This design was run with modified .lib files in place of the original ASAP7 PDK's. Gate delays, capacitances and power were changed (see the excerpt below), so these are not the results of the original ASAP7. The PDK's .lef, .gds and wire RC files are unchanged.

<file path="src/rtl/pipe_latch_elastic.sv">
// Elastic inter-stage pipeline latch: main entry plus one skid entry, registered upstream stall,
// bubble collapse, flush and a saturating stall-cycle counter.
module pipe_latch_elastic #(
    parameter int WIDTH      = 270,
    parameter bit CLEAR_DATA = 1'b0,
    parameter int PERF_W     = 16
) (
    input  logic              clk,
    input  logic              rst,
    input  logic [WIDTH-1:0]  i_data,
    input  logic              i_v,
    output logic              o_stall_up,
    output logic [WIDTH-1:0]  o_data,
    output logic              o_v,
    input  logic              i_stall_dn,
    input  logic              i_flush,
    output logic [PERF_W-1:0] o_stall_cnt
);

    // Encoding is {main_v, skid_v}, so the valids and the upstream stall come straight off flops.
    typedef enum logic [1:0] {
        S_EMPTY = 2'b00,
        S_ONE   = 2'b10,
        S_FULL  = 2'b11
    } state_t;

    state_t             r_state;
    logic [WIDTH-1:0]   r_main_data;
    logic [WIDTH-1:0]   r_skid_data;
    logic [PERF_W-1:0]  r_stall_cnt;

    logic w_main_v;
    logic w_skid_v;
    logic w_accept;
    logic w_drain;

    assign w_main_v = r_state[1];
    assign w_skid_v = r_state[0];
    assign w_accept = i_v & ~w_skid_v;
    assign w_drain  = w_main_v & ~i_stall_dn;

    always_ff @(posedge clk or posedge rst) begin
        if (rst) begin
            r_state     <= S_EMPTY;
            r_main_data <= '0;
            r_skid_data <= '0;
        end else if (i_flush) begin
            r_state <= S_EMPTY;
            if (CLEAR_DATA) begin
                r_main_data <= '0;
                r_skid_data <= '0;
            end
        end else begin
            case (r_state)
                S_EMPTY: begin
                    if (w_accept) begin
                        r_main_data <= i_data;
                        r_state     <= S_ONE;
                    end
                end
                S_ONE: begin
                    if (w_drain && w_accept) begin
                        r_main_data <= i_data;
                    end else if (w_drain) begin
                        r_state <= S_EMPTY;
                    end else if (w_accept) begin
                        r_skid_data <= i_data;
                        r_state     <= S_FULL;
                    end
                end
                S_FULL: begin
                    // Upstream was stalled this cycle, so only the skid entry moves forward.
                    if (w_drain) begin
                        r_main_data <= r_skid_data;
                        r_state     <= S_ONE;
                    end
                end
                default: r_state <= S_EMPTY;
            endcase
        end
    end

    // Counts regardless of flush: a stalled valid in the flush cycle still cost a cycle.
    always_ff @(posedge clk or posedge rst) begin
        if (rst) begin
            r_stall_cnt <= '0;
        end else if (w_main_v && i_stall_dn && (r_stall_cnt != {PERF_W{1'b1}})) begin
            r_stall_cnt <= r_stall_cnt + 1'b1;
        end
    end

    assign o_v         = w_main_v;
    assign o_stall_up  = w_skid_v;
    assign o_data      = r_main_data;
    assign o_stall_cnt = r_stall_cnt;

endmodule

</file>
<file path="config.mk">
export PLATFORM = asap7
export DESIGN_NAME = pipe_latch_elastic
export DESIGN_NICKNAME = d
export VERILOG_FILES = /design/src/rtl/pipe_latch_elastic.sv
export SDC_FILE = /design/constraint.sdc
export NUM_CORES = 1
export LEC_CHECK = 0
export ABC_AREA = 1
export BUFFER_PORTS_ARGS = -buffer_cell BUFx2_ASAP7_75t_R
export CAP_MARGIN = 20
export CORE_MARGIN = 1
export CORE_UTILIZATION = 55
export CORNER = TC
export DETAILED_ROUTE_END_ITERATION = 8
export GPL_ROUTABILITY_DRIVEN = 0
export MAX_ROUTING_LAYER = M5
export PLACE_DENSITY_LB_ADDON = 0.2
export REMOVE_ABC_BUFFERS = 1
export SLEW_MARGIN = 25
export SYNTH_ARGS = -nofsm -noshare
export SYNTH_HDL_FRONTEND = slang
export SYNTH_SLANG_ARGS = --single-unit
export TC_NLDM_LIB_FILES = /design/modified/asap7sc7p5t_AO_RVT_TT_nldm_211120.lib /design/modified/asap7sc7p5t_INVBUF_RVT_TT_nldm_220122.lib /design/modified/asap7sc7p5t_OA_RVT_TT_nldm_211120.lib /design/modified/asap7sc7p5t_SIMPLE_RVT_TT_nldm_211120.lib /design/modified/asap7sc7p5t_SEQ_RVT_TT_nldm_220123.lib
</file>
<file path="constraint.sdc">
# times in ps, capacitances in fF
create_clock -name clk -period 2720 [get_ports clk]
set_clock_uncertainty 15 [all_clocks]
set_input_delay 272 -clock clk [delete_from_list [all_inputs] [get_ports clk]]
set_output_delay 272 -clock clk [all_outputs]
set_load 5 [all_outputs]
</file>
<file path="asap7_excerpts/config.mk">
# Some lines of asap7/config.mk
# The design's config.mk overrides what is set with ?=.
export DONT_USE_CELLS          = *x1p*_ASAP7* *xp*_ASAP7*
export DONT_USE_CELLS          += SDF* ICG*
export IO_PLACER_H             ?= M4
export IO_PLACER_V             ?= M5
export MIN_ROUTING_LAYER       ?= M2
export MIN_CLK_ROUTING_LAYER   ?= M4
export MAX_ROUTING_LAYER       ?= M7
</file>
<file path="asap7_excerpts/tech.lef">
# Some lines of asap7/lef/asap7_tech_1x_201209.lef
LAYER M1
  TYPE ROUTING ;
  DIRECTION VERTICAL ;
  PITCH 0.036 ;
  WIDTH 0.018 ;
END M1
LAYER M2
  TYPE ROUTING ;
  DIRECTION HORIZONTAL ;
  WIDTH 0.018 ;
  PITCH 0.045 0.036 ;
END M2
LAYER M3
  TYPE ROUTING ;
  DIRECTION VERTICAL ;
  PITCH 0.036 ;
  WIDTH 0.018 ;
END M3
LAYER M4
  TYPE ROUTING ;
  DIRECTION HORIZONTAL ;
  PITCH 0.048 ;
  WIDTH 0.024 ;
END M4
LAYER M5
  TYPE ROUTING ;
  DIRECTION VERTICAL ;
  PITCH 0.048 ;
  WIDTH 0.024 ;
END M5
LAYER M6
  TYPE ROUTING ;
  DIRECTION HORIZONTAL ;
  PITCH 0.064 ;
  WIDTH 0.032 ;
END M6
LAYER M7
  TYPE ROUTING ;
  DIRECTION VERTICAL ;
  PITCH 0.064 ;
  WIDTH 0.032 ;
  TYPE ROUTING ;
  DIRECTION VERTICAL ;
END M7
# Some lines of asap7/lef/asap7sc7p5t_28_R_1x_220121a.lef
SITE asap7sc7p5t
  CLASS CORE ;
  SIZE 0.054 BY 0.270 ;
END asap7sc7p5t
</file>
<file path="asap7_excerpts/setRC.tcl">
# Some lines of asap7/setRC.tcl
# kohm/um and fF/um, for estimates until the routed wires are extracted.
set_layer_rc -layer M2 -resistance 4.62311E-02 -capacitance 1.84542E-01
set_layer_rc -layer M3 -resistance 3.63251E-02 -capacitance 1.53955E-01
set_layer_rc -layer M4 -resistance 2.03083E-02 -capacitance 1.89434E-01
set_layer_rc -layer M5 -resistance 1.93005E-02 -capacitance 1.71593E-01
set_layer_rc -layer M6 -resistance 1.18619E-02 -capacitance 1.76146E-01
set_layer_rc -layer M7 -resistance 1.25311E-02 -capacitance 1.47030E-01
set_wire_rc -signal -resistance 3.23151E-02 -capacitance 1.73323E-01
set_wire_rc -clock -resistance 5.13971E-02 -capacitance 1.44549E-01
</file>
<file path="asap7_excerpts/modified/cells.lib">
/* Modified .lib (not the original ASAP7 values) */
/* Excerpt of the modified library that the flow read. It holds, for a selection of cell families,
   the type with the most total area after synthesis (run 1). It also covers part of the worst setup
   path after synthesis (run 1). Some of that path's arcs have their delay table, with only the
   index points near the path's slews and loads. Where several tables fit an arc's edges, the
   slowest sets its delay; tables that set no delay on this path are left out. The other tables are
   samples, cut to their first index points. All files have the units and conditions of the first.
   Everything else is left out. */
/* /design/modified/asap7sc7p5t_AO_RVT_TT_nldm_211120.lib (modified) */
library (asap7sc7p5t_AO_RVT_TT_nldm_211120) {
  delay_model : table_lookup;
  capacitive_load_unit (1,ff);
  leakage_power_unit : "1pW";
  time_unit : "1ps";
  voltage_unit : "1V";
  input_threshold_pct_fall : 50;
  input_threshold_pct_rise : 50;
  nom_voltage : 0.7;
  output_threshold_pct_fall : 50;
  output_threshold_pct_rise : 50;
  slew_lower_threshold_pct_fall : 10;
  slew_lower_threshold_pct_rise : 10;
  slew_upper_threshold_pct_fall : 90;
  slew_upper_threshold_pct_rise : 90;
  lu_table_template (delay_template_7x7_x1) {
    variable_1 : input_net_transition;
    variable_2 : total_output_net_capacitance;
  }
  power_lut_template (power_template_7x7_x1) {
    variable_1 : input_transition_time;
    variable_2 : total_output_net_capacitance;
  }
  cell (AO21x1_ASAP7_75t_R) {
    area : 0.08748;
    leakage_power () {
      value : 78.8665;
    }
    pin (Y) {
      direction : output;
      function : "(A1 * A2) + (B)";
      internal_power () {
        related_pin : "B";
        when : "(!A1 * !A2)";
        rise_power (power_template_7x7_x1) {
          index_1 ("5, 10");
          index_2 ("0.72, 1.44");
          values ( \
            "0.117244, 0.121946", \
            "0.112418, 0.116855" \
          );
        }
      }
    }
    pin (A1) {
      direction : input;
      capacitance : 0.517103;
    }
    pin (A2) {
      direction : input;
      capacitance : 0.530119;
    }
    pin (B) {
      direction : input;
      capacitance : 0.530785;
    }
  }
  cell (AOI21x1_ASAP7_75t_R) {
    area : 0.11664;
    pin (Y) {
      direction : output;
      function : "(!A1 * !B) + (!A2 * !B)";
      timing () {
        related_pin : "B";
        timing_sense : negative_unate;
        timing_type : combinational;
        when : "(A1 * !A2)";
        cell_rise (delay_template_7x7_x1) {
          index_1 ("20, 40, 80");
          index_2 ("0.36, 0.72");
          values ( \
            "19.0926, 21.7257", \
            "24.5829, 27.9882", \
            "31.6894, 36.3522" \
          );
        }
      }
    }
    pin (A1) {
      direction : input;
      capacitance : 1.03464;
    }
    pin (A2) {
      direction : input;
      capacitance : 0.895859;
    }
    pin (B) {
      direction : input;
      capacitance : 1.05496;
    }
  }
}
/* /design/modified/asap7sc7p5t_INVBUF_RVT_TT_nldm_220122.lib (modified) */
library (asap7sc7p5t_INVBUF_RVT_TT_nldm_211120) {
  lu_table_template (delay_template_7x7_x1) {
    variable_1 : input_net_transition;
    variable_2 : total_output_net_capacitance;
  }
  cell (BUFx12f_ASAP7_75t_R) {
    area : 0.26244;
    leakage_power () {
      value : 482.942;
    }
    pin (Y) {
      direction : output;
      function : "A";
    }
    pin (A) {
      direction : input;
      capacitance : 2.69431;
    }
  }
  cell (BUFx6f_ASAP7_75t_R) {
    area : 0.1458;
    pin (Y) {
      direction : output;
      function : "A";
      timing () {
        related_pin : "A";
        timing_sense : positive_unate;
        timing_type : combinational;
        cell_rise (delay_template_7x7_x1) {
          index_1 ("10, 20");
          index_2 ("5.76, 11.52");
          values ( \
            "33.7172, 41.34", \
            "39.6166, 47.2078" \
          );
        }
      }
    }
    pin (A) {
      direction : input;
      capacitance : 1.3833;
    }
  }
  cell (INVx1_ASAP7_75t_R) {
    area : 0.04374;
    leakage_power () {
      value : 37.3459;
    }
    pin (Y) {
      direction : output;
      function : "!A";
      timing () {
        related_pin : "A";
        timing_sense : negative_unate;
        timing_type : combinational;
        cell_rise (delay_template_7x7_x1) {
          index_1 ("5, 10");
          index_2 ("0.72, 1.44");
          values ( \
            "10.2917, 14.6635", \
            "12.962, 17.3077" \
          );
        }
      }
    }
    pin (A) {
      direction : input;
      capacitance : 0.582732;
    }
  }
}
/* /design/modified/asap7sc7p5t_OA_RVT_TT_nldm_211120.lib (modified) */
library (asap7sc7p5t_OA_RVT_TT_nldm_211120) {
  lu_table_template (delay_template_7x7_x1) {
    variable_1 : input_net_transition;
    variable_2 : total_output_net_capacitance;
  }
  cell (OAI21x1_ASAP7_75t_R) {
    area : 0.11664;
    leakage_power () {
      value : 110.667;
    }
    pin (Y) {
      direction : output;
      function : "(!A1 * !A2) + (!B)";
      timing () {
        related_pin : "A1";
        timing_sense : negative_unate;
        timing_type : combinational;
        cell_rise (delay_template_7x7_x1) {
          index_1 ("5, 10");
          index_2 ("0.72, 1.44");
          values ( \
            "17.2538, 22.0129", \
            "19.7872, 24.5941" \
          );
        }
      }
    }
    pin (A1) {
      direction : input;
      capacitance : 1.435;
    }
    pin (A2) {
      direction : input;
      capacitance : 1.22872;
    }
    pin (B) {
      direction : input;
      capacitance : 1.61339;
    }
  }
}
/* /design/modified/asap7sc7p5t_SIMPLE_RVT_TT_nldm_211120.lib (modified) */
library (asap7sc7p5t_SIMPLE_RVT_TT_nldm_211120) {
  lu_table_template (delay_template_7x7_x1) {
    variable_1 : input_net_transition;
    variable_2 : total_output_net_capacitance;
  }
  power_lut_template (power_template_7x7_x1) {
    variable_1 : input_transition_time;
    variable_2 : total_output_net_capacitance;
  }
  cell (AND2x2_ASAP7_75t_R) {
    area : 0.08748;
    leakage_power () {
      value : 55.4208;
    }
    pin (Y) {
      direction : output;
      function : "(A * B)";
      timing () {
        related_pin : "B";
        timing_sense : positive_unate;
        timing_type : combinational;
        cell_rise (delay_template_7x7_x1) {
          index_1 ("40, 80, 160");
          index_2 ("1.44, 2.88");
          values ( \
            "38.525, 43.3645", \
            "47.4214, 52.3136", \
            "59.1171, 64.2785" \
          );
        }
      }
    }
    pin (A) {
      direction : input;
      capacitance : 0.589658;
    }
    pin (B) {
      direction : input;
      capacitance : 0.642113;
    }
  }
  cell (NAND2x1_ASAP7_75t_R) {
    area : 0.08748;
    leakage_power () {
      value : 41.9683;
    }
    pin (Y) {
      direction : output;
      function : "(!A) + (!B)";
    }
    pin (A) {
      direction : input;
      capacitance : 1.12881;
    }
    pin (B) {
      direction : input;
      capacitance : 1.12898;
    }
  }
  cell (NAND2x2_ASAP7_75t_R) {
    area : 0.1458;
    pin (Y) {
      direction : output;
      function : "(!A) + (!B)";
      timing () {
        related_pin : "A";
        timing_sense : negative_unate;
        timing_type : combinational;
        cell_rise (delay_template_7x7_x1) {
          index_1 ("5, 10");
          index_2 ("5.76, 11.52");
          values ( \
            "31.2576, 50.1315", \
            "34.2596, 53.0929" \
          );
        }
      }
    }
    pin (A) {
      direction : input;
      capacitance : 2.19114;
    }
    pin (B) {
      direction : input;
      capacitance : 2.32505;
    }
  }
  cell (NOR2x1_ASAP7_75t_R) {
    area : 0.08748;
    leakage_power () {
      value : 44.3139;
    }
    pin (Y) {
      direction : output;
      function : "(!A * !B)";
      internal_power () {
        related_pin : "B";
        rise_power (power_template_7x7_x1) {
          index_1 ("5, 10");
          index_2 ("0.72, 1.44");
          values ( \
            "0.442477, 0.451149", \
            "0.428449, 0.441792" \
          );
        }
      }
    }
    pin (A) {
      direction : input;
      capacitance : 1.29175;
    }
    pin (B) {
      direction : input;
      capacitance : 1.31216;
    }
  }
  cell (NOR2x2_ASAP7_75t_R) {
    area : 0.1458;
    pin (Y) {
      direction : output;
      function : "(!A * !B)";
      timing () {
        related_pin : "B";
        timing_sense : negative_unate;
        timing_type : combinational;
        cell_fall (delay_template_7x7_x1) {
          index_1 ("20, 40, 80");
          index_2 ("1.44, 2.88");
          values ( \
            "16.6434, 21.0724", \
            "21.7395, 27.8355", \
            "28.7022, 36.8635" \
          );
        }
      }
    }
    pin (A) {
      direction : input;
      capacitance : 2.49072;
    }
    pin (B) {
      direction : input;
      capacitance : 2.64557;
    }
  }
  cell (OR2x2_ASAP7_75t_R) {
    area : 0.08748;
    leakage_power () {
      value : 118.647;
    }
    pin (Y) {
      direction : output;
      function : "(A) + (B)";
      timing () {
        related_pin : "A";
        timing_sense : positive_unate;
        timing_type : combinational;
        cell_rise (delay_template_7x7_x1) {
          index_1 ("5, 10, 20");
          index_2 ("1.44, 2.88");
          values ( \
            "18.877, 22.3191", \
            "20.6769, 24.1353", \
            "24.1125, 27.5262" \
          );
        }
      }
    }
    pin (A) {
      direction : input;
      capacitance : 0.668866;
    }
    pin (B) {
      direction : input;
      capacitance : 0.687408;
    }
  }
  cell (TIEHIx1_ASAP7_75t_R) {
    area : 0.04374;
    leakage_power () {
      value : 0.605015;
    }
    pin (H) {
      direction : output;
      function : "1";
    }
  }
  cell (XOR2x2_ASAP7_75t_R) {
    area : 0.16038;
    leakage_power () {
      value : 196.222;
    }
    pin (Y) {
      direction : output;
      function : "(A * !B) + (!A * B)";
      timing () {
        related_pin : "A";
        timing_sense : positive_unate;
        timing_type : combinational;
        when : "!B";
        cell_rise (delay_template_7x7_x1) {
          index_1 ("5, 10");
          index_2 ("1.44, 2.88, 5.76");
          values ( \
            "40.0913, 46.8907, 58.5436", \
            "42.1908, 48.9855, 60.6382" \
          );
        }
      }
    }
    pin (A) {
      direction : input;
      capacitance : 1.04055;
    }
    pin (B) {
      direction : input;
      capacitance : 1.0984;
    }
  }
}
/* /design/modified/asap7sc7p5t_SEQ_RVT_TT_nldm_220123.lib (modified) */
library (asap7sc7p5t_SEQ_RVT_TT_nldm_220123) {
  lu_table_template (delay_template_7x7) {
    variable_1 : input_net_transition;
    variable_2 : total_output_net_capacitance;
  }
  power_lut_template (passive_power_template_7x1) {
    variable_1 : input_transition_time;
  }
  cell (DFFASRHQNx1_ASAP7_75t_R) {
    area : 0.37908;
    leakage_power () {
      value : 161.591;
    }
    pin (QN) {
      direction : output;
      function : "IQN";
      timing () {
        related_pin : "CLK";
        timing_sense : non_unate;
        timing_type : rising_edge;
        cell_rise (delay_template_7x7) {
          index_1 ("5, 10, 20");
          index_2 ("0.72, 1.44");
          values ( \
            "49.7474, 54.7784", \
            "51.4204, 56.4497", \
            "54.6751, 59.7213" \
          );
        }
      }
    }
    pin (CLK) {
      direction : input;
      capacitance : 0.402722;
      internal_power () {
        when : "(!D * !RESETN * !SETN * !QN)";
        rise_power (passive_power_template_7x1) {
          index_1 ("5, 10, 20");
          values ( \
            "0.427222, 0.422573, 0.414765" \
          );
        }
      }
    }
    pin (D) {
      direction : input;
      capacitance : 0.488661;
    }
    pin (RESETN) {
      direction : input;
      capacitance : 0.643617;
    }
    pin (SETN) {
      direction : input;
      capacitance : 0.939122;
    }
    ff (IQN,IQNN) {
      clear : "!SETN";
      clocked_on : "CLK";
      next_state : "!D";
      preset : "!RESETN";
    }
  }
}
</file>
(results with the modified .lib)
* Word-level counts from Yosys, hierarchy flattened
Index checks and enable logic that the tools add are counted.
** Operators by class
- $add $sub $neg :: 1
- Equality and inequality tests :: 10
- Mux-type cells :: 11
- Bitwise operators :: 7
- Reductions and logical operators :: 8
** Operator list (count)
- $mux W270 :: 3
- $pmux W270 S3 :: 1
- $add A16 B1 Y16 const B :: 1
- $ne A16 B16 Y1 const B :: 1
- $mux W2 :: 6
- $reduce_and A5 Y1 :: 2
- $ne A3 B3 Y1 const B :: 3
- $ne A2 B2 Y1 const B :: 3
- $pmux W2 S3 :: 1
- $not A1 Y1 :: 5
- $eq A2 B2 Y1 const B :: 2
- $ne A4 B4 Y1 const B :: 1
- $reduce_and A4 Y1 :: 1
- $logic_and A1 B1 Y1 :: 3
- $reduce_bool A3 Y1 :: 1
- $and A1 B1 Y1 :: 2
- $logic_not A2 Y1 :: 1
** Storage, ports and cells
- Flip-flop bits (word level) :: 558
- Input port bits :: 275
- Output and inout bits :: 288
- Logic and storage cells :: 41

* Depth between registers and ports, before layout
Gate-level depths: netlist (run 1).
- Depth in word-level cells :: 7
- Mapped depth :: 9
- Mapped depth without buffers :: 7

* Least setup slack after synthesis (run 1)
Ideal clock, no wire load.
- Path type :: input to register
- Start :: input port i_stall_dn
- End :: register r_main_data[0] (netlist: o_data[0])
- Setup time :: 25.5 ps
- Arrival time :: 583.4 ps
- Required time :: 2679.5 ps
- Path slack :: 2096.1 ps
- Stages on the path :: 8
- Buffers on the path :: 3
- Cell sequence :: NAND2x2 AND2x2 AND2x2 BUFx6f BUFx12f BUFx12f NOR2x2 AOI21x1
** Between the ends
- Word-level cells in the longest chain between the ends :: 5
- Elaborated cells between the ends (all ways) :: 6
- Those cells by class :: eq/ne (2); bitwise (2); reduce/logical (2)
** Ends and longest elaborated chain
- from (decl) :: line 15 : input logic i_stall_dn,
- $not A1 Y1 * :: line 40 : assign w_drain = w_main_v & ~i_stall_dn;
- $and A1 B1 Y1 * :: line 40
- $logic_and A1 B1 Y1 :: line 62 : if (w_drain && w_accept) begin
- $ne A2 B2 Y1 (no source line)
- $reduce_and A5 Y1 (no source line) *
- to (signal assigned) :: line 57 : r_main_data <= i_data;
- to (signal assigned) :: line 63 : r_main_data <= i_data;
- to (signal assigned) :: line 74 : r_main_data <= r_skid_data;
- to (decl) :: line 28 : logic [WIDTH-1:0] r_main_data;
Every way passes the cells marked *; elsewhere a longest branch is shown, timed or not.
A chain may end at the register's enable or synchronous reset.

* Worst setup path in the final report (run 1)
- Start :: register r_state[1]
- End :: register r_skid_data[55]
** Between the ends
- Word-level cells in the longest chain between the ends :: 4
- Elaborated cells between the ends (all ways) :: 6
- Those cells by class :: eq/ne (1); bitwise (3); reduce/logical (2)
** Ends and longest elaborated chain
- from (decl) :: line 27 : state_t r_state;
- from (signal assigned) :: line 44 : r_state <= S_EMPTY;
- from (signal assigned) :: line 48 : r_state <= S_EMPTY;
- from (signal assigned) :: line 58 : r_state <= S_ONE;
- $and A1 B1 Y1 :: line 40
- $logic_and A1 B1 Y1 :: line 62
- $not A1 Y1 (no source line)
- $reduce_and A5 Y1 (no source line) *
- to (signal assigned) :: line 67 : r_skid_data <= i_data;
- to (decl) :: line 29 : logic [WIDTH-1:0] r_skid_data;
Marked as above.

* Use of the excerpt's cells after synthesis (run 1)
** Cells by type
- DFFASRHQNx1 :: count 558, area of all instances 211.527 um^2
- NOR2x1 :: count 630, area of all instances 55.112 um^2
- AO21x1 :: count 533, area of all instances 46.627 um^2
- AOI21x1 :: count 286, area of all instances 33.359 um^2
- NOR2x2 :: count 200, area of all instances 29.160 um^2
- INVx1 :: count 300, area of all instances 13.122 um^2
- BUFx12f :: count 34, area of all instances 8.923 um^2
- BUFx6f :: count 16, area of all instances 2.333 um^2
- OR2x2 :: count 23, area of all instances 2.012 um^2
- AND2x2 :: count 9, area of all instances 0.787 um^2
- XOR2x2 :: count 3, area of all instances 0.481 um^2
- NAND2x1 :: count 4, area of all instances 0.350 um^2
- NAND2x2 :: count 1, area of all instances 0.146 um^2
- OAI21x1 :: count 1, area of all instances 0.117 um^2
- TIEHIx1 :: count 1, area of all instances 0.044 um^2
- types not in the excerpt (13) :: count 159, area of all instances 12.903 um^2
- total :: count 2758, area of all instances 417.003 um^2

* Cell delays on the worst setup path before layout (run 1)
Ideal clock, no wire load.
** Launch
- Path type :: input to register
- Arrival at the input port :: 272.0 ps
** Arc by arc
- NAND2x2 :: timing arc A -> Y, edge in and out fall -> rise, slew at the input 0.0 ps, fanout 8, load capacitance 6.44 fF, arc delay 30.5 ps, output arrival 302.5 ps
- AND2x2 :: timing arc B -> Y, edge in and out rise -> rise, slew at the input 61.7 ps, fanout 1, load capacitance 0.59 fF, arc delay 40.5 ps, output arrival 343.0 ps
- AND2x2 :: timing arc A -> Y, edge in and out rise -> rise, slew at the input 13.1 ps, fanout 1, load capacitance 1.38 fF, arc delay 28.3 ps, output arrival 371.3 ps
- BUFx6f :: timing arc A -> Y, edge in and out rise -> rise, slew at the input 15.7 ps, fanout 9, load capacitance 11.33 fF, arc delay 44.4 ps, output arrival 415.7 ps
- BUFx12f :: timing arc A -> Y, edge in and out rise -> rise, slew at the input 37.4 ps, fanout 10, load capacitance 26.94 fF, arc delay 59.2 ps, output arrival 474.9 ps
- BUFx12f :: timing arc A -> Y, edge in and out rise -> rise, slew at the input 48.3 ps, fanout 10, load capacitance 26.46 fF, arc delay 62.6 ps, output arrival 537.4 ps
- NOR2x2 :: timing arc B -> Y, edge in and out rise -> fall, slew at the input 48.0 ps, fanout 1, load capacitance 1.05 fF, arc delay 21.4 ps, output arrival 558.8 ps
- AOI21x1 :: timing arc B -> Y, edge in and out fall -> rise, slew at the input 35.7 ps, fanout 1, load capacitance 0.49 fF, arc delay 24.6 ps, output arrival 583.4 ps
** At the end point
- Arrival time :: 583.4 ps
- Required time :: 2679.5 ps
- Path slack :: 2096.1 ps

(results with the modified .lib)
==> results.toml, run 1 <==
[run_status]
outcome = "complete, no violations"

[critical_path]
start_kind = "flip-flop"
reg2reg_from = "r_state[1]$_DFFE_PP0P_"
crit_chain = "INVx3 -> NAND2x2 -> INVx2 -> AND2x2 -> BUFx6f -> BUFx3 -> BUFx6f -> BUFx16f -> BUFx24 -> BUFx6f -> NOR2x1 -> AO21x1"
timing.critical_path.max_delay_family = "buffers and inverters"
crit_path_top_delay_cell = "BUFx3"
critical_path_max_stage_delay_ps = 164
regToRegSetupSlack_ps = 1574
cp_data_required_time_ps = 2890
path_common_cell = "BUFx6f"
worst-r2r-cell-count = 12
number_of_gates_on_the_worst_path_with_buffers_counted = 12
timing.critical_path.fanout_max = 54
critical_path.n_buffers_inverters = 8
critPathKind = "reg2reg"
end_kind = "flip-flop"
arrival_ps = 1316
end_of_the_worst_register_to_register_path = "r_skid_data[55]$_DFFE_PP0P_"

[min_path]
timing.hold.worst.start = "r_skid_data[205]$_DFFE_PP0P_"
min_path_type = "reg2reg"
worst_hold_path.num_cells = 2
hold_path_end = "o_data[205]$_DFFE_PP0P_"

[clock_tree]
cts.path.max_buffers = 3
cts-buffers-inserted = 28
clk_pin_slew_ps = 34
ctsHoldBuffers = 0
clockRootBuffer = "BUFx8"
clk-insertion-delay-late_ps = 206
cts_tree = "built"
post-cts-setup-buffer-count = 0
htreeDepth = 1
clock_sink_count = 558
post_cts_resize_count = 0

[power_and_ir_drop]
p_int_mw = 0.752
pwr-share-seq_pct = 48.9
leakagePower_nw = 186
share_clk_of_total_power_pct = 21.6
net-switching-power_mw = 0.257
cellPowerDensity_nw_per_um2 = 2040
comb_power_share_pct = 29.5
power.ir.vdd_worst_mv = 1.90
switching_share_of_total_power_pct = 25.5

[synthesis]
syn_area_um2 = 417
synth.avg_cell_area_um2 = 0.151
synth_top_area_share_pct = 50.7
synth_seq_cells = 558
synth_area_leaders = "DFFASRHQNx1 51%, NOR2x1 13%, AO21x1 11%, AOI21x1 8.0%, NOR2x2 7.0%"
synth.lib_cells_used.distinct = 28
synthCells = 2758
synth_top_area_cell = "DFFASRHQNx1"
yosysWarningCount = 1
seq_area_frac_synth_pct = 50.7

[detailed_routing]
detailroute.via_count = 26900
wl_um = 8320
drt-pass1-iter-count = 4
postRouteAntennaNets = 0
wire_per_inst_um = 2.04
via_per_inst = 6.61
detail_route.drc_violations = 0
drt_first_iter_violations = 610

[global_route]
overflow = 0
grt_pass1_wl_um = 12900
grt_use_total_pct = 14.7
first_global_vias = 24400
grt_start_max_net_pins = 89

[floorplanning]
die_y_um = 29.5
die_outline_area_um2 = 872
initial_utilization_pct = 55.6
ios = 563
core_region_area_um2 = 750
fp.dieW_um = 29.5
floorplan.rows = 101

[sta]
max_clock_freq_mhz = 872
rsz0062_at_grt = "false"
timing.final.hold_violations = 0
setup_viol = 0
timing_max_transition_violations_final = 0
timing.final.crit_share_pct = 42.1
timing.max_slew.rel_slack_pct = 21.3
final.setup.worst_slack_ps = 1574
finalSetupTns_ps = 0
timing_worst_slew_pin_value_ps = 252
min_period_ps = 1146

[finish]
num-nets-final = 4077
commonest_cells_after_routing_fill_and_taps_aside = "629 x NOR2x1, 562 x BUFx2, 558 x DFFASRHQNx1, 558 x TIEHIx1, 533 x AO21x1"
flow.area_growth_from_synthesis_pct = 18.5
mostFrequentLayoutCell = "NOR2x1"
drive_gt1_share_pct = 24.6
antenna_diode_count = 0

[placed_design]
portBuffers = 562
dpl.hpwl_um = 6180
placement.setup.worst_slack_ps = 1476

[flow_run]
maxCapViolations = 0
==> layout make-up <==
class | instances | area, um2
fillers | 3968 | 255
flip-flops and latches | 558 | 212
multi-input cells | 1716 | 171
repair buffers | 638 | 55.3
tie cells | 558 | 24.4
inverters | 302 | 13.3
clock buffers | 40 | 10.1
well taps | 253 | 7.38
clock inverters | 11 | 1.21
==> power groups by stage <==
stage	combinational (mW)	sequential [mW]	clock [mW]
after detailed placement	0.295	0.505	0
after floorplan	0.341	0.521	0
after global routing	0.309	0.496	0.227
final	0.298	0.493	0.218
after global placement	0.292	0.505	0
after CTS	0.296	0.494	0.220
==> through the flow <==
step	cells	instance area (um2)	power [mW]	util (%)	hold WS, ps
4_1_cts	4054	488	1.01	65.0	55.2
2_1_floorplan	3134	420	0.862	-	56.0
3_3_place_gp	3993	474	0.797	63.3	61.0
3_5_place_dp	4003	476	0.800	63.5	62.7
5_1_grt	4076	494	1.03	65.9	58.3
6_report	4076	494	1.01	65.9	54.3
==> tightest hold or removal path, delay by kind of cell, from the launching register on <==
family | cells | cell delay, ps
DFF | 1 | 62
AOI/OAI and AO/OA | 2 | 46
==> how the worst max path moves through the flow <==
stage,startpoint,endpoint,slack [ps]
finish,r_state[1]$_DFFE_PP0P_,r_skid_data[55]$_DFFE_PP0P_,1574
global route,r_state[1]$_DFFE_PP0P_,r_skid_data[130]$_DFFE_PP0P_,1550
CTS,r_state[1]$_DFFE_PP0P_,r_skid_data[55]$_DFFE_PP0P_,1652
detailed placement,i_stall_dn,r_skid_data[55]$_DFFE_PP0P_,1476
global placement,i_stall_dn,r_skid_data[207]$_DFFE_PP0P_,1488
floorplan,r_state[1]$_DFFE_PP0P_,o_data[181]$_DFFE_PP0P_,-3753
==> state kept, by name, summed over array words and instances, names as in the netlist <==
name,cells
o_stall_cnt,16
r_skid_data,270
r_state,2
o_data,270
==> synth_stat cells <==
master / instances
NOR2x1: 630
DFFASRHQNx1: 558
AO21x1: 533
INVx1: 300
AOI21x1: 286
NOR2x2: 200
BUFx2: 104
BUFx12f: 34
OR2x2: 23
BUFx3: 22
BUFx6f: 16
AO21x2: 10
AND2x2: 9
OR3x1: 6
OR4x1: 5
BUFx4f: 4
NAND2x1: 4
XOR2x2: 3
AND3x1: 2
AND4x1: 1
BUFx10: 1
INVx2: 1
INVx3: 1
NAND2x2: 1
NOR3x1: 1
OA21x2: 1
OAI21x1: 1
TIEHIx1: 1
==> per-layer routing <==
| layer | global-route usage, % | wire, um | vias to the layer above |
|---|---|---|---|
| M1 | - | - | 10200 |
| M2 | 26.9 | 2940 | 14700 |
| M3 | 21.1 | 3750 | 1608 |
| M4 | 4.48 | 1120 | 392 |
| M5 | 3.61 | 499 | 0 |
| M6 | - | 0 | 0 |
| M7 | - | 0 | - |
==> logic make-up after synthesis <==
kind of cell | Yosys count | synth area share, %
buf+inv | 483 | 8.32
simple gates | 882 | 21.4
other cells | 1 | 0.0105
xor+xnor | 3 | 0.115
compound gates | 831 | 19.5
flops | 558 | 50.7
(Power assumes the default switching activity.)
==> run 2, diff against run 1 <==
--- a/config.mk
+++ b/config.mk
@@ -9,7 +9,7 @@
 export BUFFER_PORTS_ARGS = -buffer_cell BUFx2_ASAP7_75t_R
 export CAP_MARGIN = 20
 export CORE_MARGIN = 1
-export CORE_UTILIZATION = 55
+export CORE_UTILIZATION = 52
 export CORNER = TC
 export DETAILED_ROUTE_END_ITERATION = 8
 export GPL_ROUTABILITY_DRIVEN = 0
==> constraint.sdc (replaced) <==
# times in ps, capacitances in fF
create_clock -name clk -period 1028 [get_ports clk]
set_clock_uncertainty 15 [all_clocks]
set_input_delay 102.8 -clock clk [delete_from_list [all_inputs] [get_ports clk]]
set_output_delay 102.8 -clock clk [all_outputs]
set_load 5 [all_outputs]
(results with the modified .lib)
==> results.toml, run 2 (same netlist as run 1, synthesis figures left out) <==
[placed_design]
placement.setup.worst_slack_ps = 319
place_area_um2 = 477
dpl.hpwl_um = 6260
portBuffers = 562

[critical_path]
setup.worst_path.end = "o_data[102]$_DFFE_PP0P_"
reg2reg_from = "r_state[0]$_DFFE_PP0P_"
cp_data_required_time_ps = 1177
arrival_ps = 892
timing.critical_path.fanout_max = 52
end_of_the_worst_register_to_register_path = "o_data[102]$_DFFE_PP0P_"
start_kind = "flip-flop"
critPathKind = "reg2reg"
crit_start = "r_state[0]$_DFFE_PP0P_"
worst-r2r-cell-count = 8
end_kind = "flip-flop"
regToRegSetupSlack_ps = 285

[floorplanning]
floorplan.rows = 104
core_region_area_um2 = 793
initial_utilization_pct = 52.6
ios = 563
die_outline_area_um2 = 919
die_y_um = 30.3
fp.dieW_um = 30.3

[detailed_routing]
drt_first_iter_violations = 764
detail_route.drc_violations = 0
postRouteAntennaNets = 0
wire_per_inst_um = 1.83
drt-pass1-iter-count = 6
wl_um = 8950
via_per_inst = 6.22
drt-m2-wl_um = 3120
detailroute.via_count = 30400
route.m4.wl_um = 1140
wl_m3_um = 4350
routed.top_layer = "M5"

[clock_tree]
clk_pin_slew_ps = 34
cts.path.max_buffers = 3
post-cts-setup-buffer-count = 0
htreeDepth = 1
cts-buffers-inserted = 27
clockRootBuffer = "BUFx8"
post_cts_resize_count = 0
clock_sink_count = 558
clk-insertion-delay-late_ps = 201
ctsHoldBuffers = 780
cts_tree = "built"

[finish]
antenna_diode_count = 0
mostFrequentLayoutCell = "BUFx2"
flow.area_growth_from_synthesis_pct = 32.3
area.sequential_um2 = 212
design_area_um2 = 552
multi_input_area_um2 = 171
commonest_cells_after_routing_fill_and_taps_aside = "1,359 x BUFx2, 629 x NOR2x1, 558 x DFFASRHQNx1, 558 x TIEHIx1, 533 x AO21x1"
nFillCells = 3859
drive_gt1_share_pct = 37.6
num-nets-final = 4877

[min_path]
min_path_type = "in2async"

[sta]
timing_worst_slew_pin_value_ps = 247
timing.max_slew.rel_slack_pct = 22.8
setup_viol = 0
finalSetupTns_ps = 0
max_clock_freq_mhz = 1350
final.setup.worst_slack_ps = 285
timing.final.hold_violations = 0
timing_max_transition_violations_final = 0
rsz0062_at_grt = "false"
timing.final.crit_share_pct = 72.3
min_period_ps = 743

[run_status]
outcome = "complete, no violations"

[global_route]
grt_pass1_wl_um = 14200
grt_use_total_pct = 15.0
first_global_vias = 28100
overflow = 0
grt_start_max_net_pins = 83

[power_and_ir_drop]
power.ir.vdd_worst_mv = 2.32
report.power.total_mw = 2.82
leakagePower_nw = 217
cellPowerDensity_nw_per_um2 = 5100

[flow_run]
maxCapViolations = 0
==> run 2: worst min-delay path by stage <==
stage	to	depth (start not counted)	slack (ps)	start
after floorplan	o_stall_cnt[5]$_DFFE_PP0P_	1	56	o_stall_cnt[5]$_DFFE_PP0P_
after global placement	o_stall_cnt[4]$_DFFE_PP0P_	1	61	o_stall_cnt[4]$_DFFE_PP0P_
after detailed placement	o_stall_cnt[4]$_DFFE_PP0P_	1	61	o_stall_cnt[4]$_DFFE_PP0P_
after CTS	r_skid_data[227]$_DFFE_PP0P_	4	0.05	i_data[227]
after global routing	r_skid_data[17]$_DFFE_PP0P_	4	-0.0004	i_data[17]
final	r_skid_data[82]$_DFFE_PP0P_	4	7	rst
==> run 2: per-layer routing <==
metal  global-route usage, %  vias up
M6                         -        0
M1                         -    11800
M3                      23.3     1828
M5                      2.65        0
M7                         -        -
M2                      27.0    16400
M4                      3.81      380
==> run 2: layout make-up <==
cell class / count / area share, %
Sequential cell: 558 / 38.3
Tap cell: 261 / 1.38
Multi-Input combinational cell: 1716 / 31.0
Tie cell: 558 / 4.42
Clock buffer: 36 / 1.68
Timing Repair Buffer: 1439 / 20.6
Inverter: 302 / 2.41
Clock inverter: 13 / 0.240
==> run 2: stage by stage <==
| step | hold slack (ps) | utilization, % | std cells |
|---|---|---|---|
| 2_1_floorplan | 56.0 | - | 3134 |
| 6_report | 6.98 | 69.6 | 4883 |
| 3_5_place_dp | 61.2 | 60.2 | 4020 |
| 4_1_cts | 0.0524 | 68.7 | 4849 |
| 3_3_place_gp | 60.5 | 60.1 | 4016 |
| 5_1_grt | -0.000361 | 69.6 | 4883 |
==> run 2: power breakdown <==
group	internal (mW)	total (mW)	switching, mW
registers	1.21	1.31	0.0903
logic	0.553	0.965	0.412
clock network	0.337	0.545	0.209
total	2.10	2.82	0.711
==> run 2: critical path, cell delays in order, from the launching register on <==
cell and delay [ps]:
DFFASRHQNx1 85, NOR2x2 28, BUFx6f 95, BUFx6f 97
BUFx24 93, BUFx6f 93, NOR2x1 38, AO21x1 46
AOI21x1 21
==> run 3, diff against run 2 <==
--- a/config.mk
+++ b/config.mk
@@ -9,7 +9,7 @@
 export BUFFER_PORTS_ARGS = -buffer_cell BUFx2_ASAP7_75t_R
 export CAP_MARGIN = 20
 export CORE_MARGIN = 1
-export CORE_UTILIZATION = 52
+export CORE_UTILIZATION = 55
 export CORNER = TC
 export DETAILED_ROUTE_END_ITERATION = 8
 export GPL_ROUTABILITY_DRIVEN = 0
==> constraint.sdc (replaced) <==
# times in ps, capacitances in fF
create_clock -name clk -period 690 [get_ports clk]
set_clock_uncertainty 15 [all_clocks]
set_input_delay 69 -clock clk [delete_from_list [all_inputs] [get_ports clk]]
set_output_delay 69 -clock clk [all_outputs]
set_load 5 [all_outputs]
(results with the modified .lib)
==> results.toml, run 3 (same netlist as run 1, synthesis figures left out) <==
[detailed_routing]
wire_per_inst_um = 1.97
wl_um = 10200
detail_route.drc_violations = 0
detailroute.via_count = 33000
drt-pass1-iter-count = 4
via_per_inst = 6.38
drt_first_iter_violations = 669
postRouteAntennaNets = 0

[critical_path]
timing.critical_path.fanout_max = 69
arrival_ps = 839
critical_path_max_stage_delay_ps = 119
cp_data_required_time_ps = 840
timing.critical_path.max_delay_family = "buffers and inverters"
crit_chain = "NOR2x2 -> BUFx24 -> BUFx24 -> BUFx24 -> BUFx10 -> NOR2x1 -> AO21x1 -> AOI21x1"
critical_path.n_buffers_inverters = 4
crit_path_top_delay_cell = "BUFx10"
end_kind = "flip-flop"
path_common_cell = "BUFx24"
start_kind = "flip-flop"
critPathKind = "reg2reg"

[finish]
num-nets-final = 5177
mostFrequentLayoutCell = "BUFx2"
drive_gt1_share_pct = 41.3
flow.area_growth_from_synthesis_pct = 37.6
antenna_diode_count = 0
nFillCells = 3187
design_area_um2 = 574
commonest_cells_after_routing_fill_and_taps_aside = "1,655 x BUFx2, 629 x NOR2x1, 558 x DFFASRHQNx1, 558 x TIEHIx1, 533 x AO21x1"

[power_and_ir_drop]
pwr-share-seq_pct = 45.4
share_clk_of_total_power_pct = 18.9
leakagePower_nw = 229
comb_power_share_pct = 35.7
cellPowerDensity_nw_per_um2 = 7470
p_int_mw = 3.20
power.ir.vdd_worst_mv = 6.09
net-switching-power_mw = 1.09
switching_share_of_total_power_pct = 25.4

[floorplanning]
initial_utilization_pct = 55.6
floorplan.rows = 101
die_y_um = 29.5
ios = 563
die_outline_area_um2 = 872
fp.dieW_um = 29.5
core_region_area_um2 = 750

[clock_tree]
cts.path.max_buffers = 3
clock_sink_count = 558
clk-insertion-delay-late_ps = 204
post-cts-setup-buffer-count = 0
cts_tree = "built"
clockRootBuffer = "BUFx8"
clk_pin_slew_ps = 33
htreeDepth = 1
cts-buffers-inserted = 27

[sta]
min_period_ps = 689
setup_viol = 0
worst_hold_slack_ps = 14.1
rsz0062_at_grt = "true"
timing.final.hold_violations = 0
finalSetupTns_ps = 0
timing.final.crit_share_pct = 99.9
timing_worst_slew_pin_value_ps = 243
timing_max_transition_violations_final = 0
max_clock_freq_mhz = 1450
timing.max_slew.rel_slack_pct = 24.2

[run_status]
outcome = "complete, no violations"

[global_route]
first_global_vias = 28500
grt_use_total_pct = 16.1
grt_pass1_wl_um = 14300
grt_start_max_net_pins = 132
overflow = 0

[min_path]
min_path_type = "in2async"

[placed_design]
portBuffers = 562
dpl.hpwl_um = 6220
place_area_um2 = 480

[flow_run]
maxCapViolations = 0
-- run 3: changes by cell type in the layout (fill, tap and decap cells not counted), moves of 2 or more --
cell    previous run  this run
BUFx2           1359      1655
BUFx3             22        28
INVx3              7         2
BUFx6f            38        34
BUFx24            10        13
INVx1            300       303
INVx4              3         6
BUFx5              5         7
INVx5              2         0
-- run 3: metal layers --
metal | global-route usage, % | vias to the layer above | routed length, um
M5 | 3.13 | 0 | 450
M3 | 24.9 | 2565 | 5160
M2 | 28.5 | 17600 | 3190
M1 | - | 12400 | -
M6 | - | 0 | 0
M7 | - | - | 0
M4 | 4.36 | 421 | 1360
-- run 3: path summary, 6_finish.rpt --
check | from | endpoint | slack (ps) | cells past startpoint
setup / recovery | r_state[0]$_DFFE_PP0P_ | o_data[72]$_DFFE_PP0P_ | 0.6 | 8
hold / removal | rst | o_data[165]$_DFFE_PP0P_ | 14 | 5
setup reg to reg | r_state[0]$_DFFE_PP0P_ | o_data[72]$_DFFE_PP0P_ | 0.6 | 8
hold reg to reg | r_skid_data[111]$_DFFE_PP0P_ | o_data[111]$_DFFE_PP0P_ | 49 | 2
max in group asynchronous | rst | o_data[55]$_DFFE_PP0P_ | 352 | 8
min in group clk | i_flush | r_state[1]$_DFFE_PP0P_ | 18 | 6
-- run 3: final cells by class --
class	instances	area (um2)	area share, %
Sequential cell	558	212	36.9
Tap cell	253	7.38	1.29
Clock buffer	37	9.39	1.64
Timing Repair Buffer	1739	136	23.7
Clock inverter	11	1.01	0.175
Inverter	302	13.3	2.32
Multi-Input combinational cell	1716	171	29.8
Tie cell	558	24.4	4.25
-- run 3: power by group through the flow --
| stage | registers (mW) | clock network, mW | logic (mW) |
|---|---|---|---|
| 6_report | 1.95 | 0.811 | 1.53 |
| 5_1_grt | 1.96 | 0.842 | 1.58 |
| 4_1_cts | 1.94 | 0.815 | 1.46 |
| 3_5_place_dp | 1.99 | 0 | 1.17 |
| 3_3_place_gp | 1.99 | 0 | 1.16 |
| 2_1_floorplan | 2.05 | 0 | 1.34 |
-- run 3: timing repair --
item	4_1_cts	5_1_grt
gates resized for setup	0	8
hold endpoints to repair	600	700
hold buffers	815	278
endpoints found under the setup margin	0	99
-- run 3: metrics by stage --
step	total power [mW]	util, %	setup WS, ps	std cells
2_1_floorplan	3.40	-	-5783	3134
3_3_place_gp	3.15	64.0	108	4021
3_5_place_dp	3.16	64.0	107	4023
4_1_cts	4.22	73.3	84.6	4886
5_1_grt	4.38	76.5	-18.9	5174
6_report	4.29	76.5	0.566	5174
-- run 3: worst register-to-register path, stage by stage (launching register included) --
cell	delay [ps]
DFFASRHQNx1	87
NOR2x2	35
BUFx24	60
BUFx24	65
BUFx24	106
BUFx10	149
NOR2x1	67
AO21x1	49
AOI21x1	22
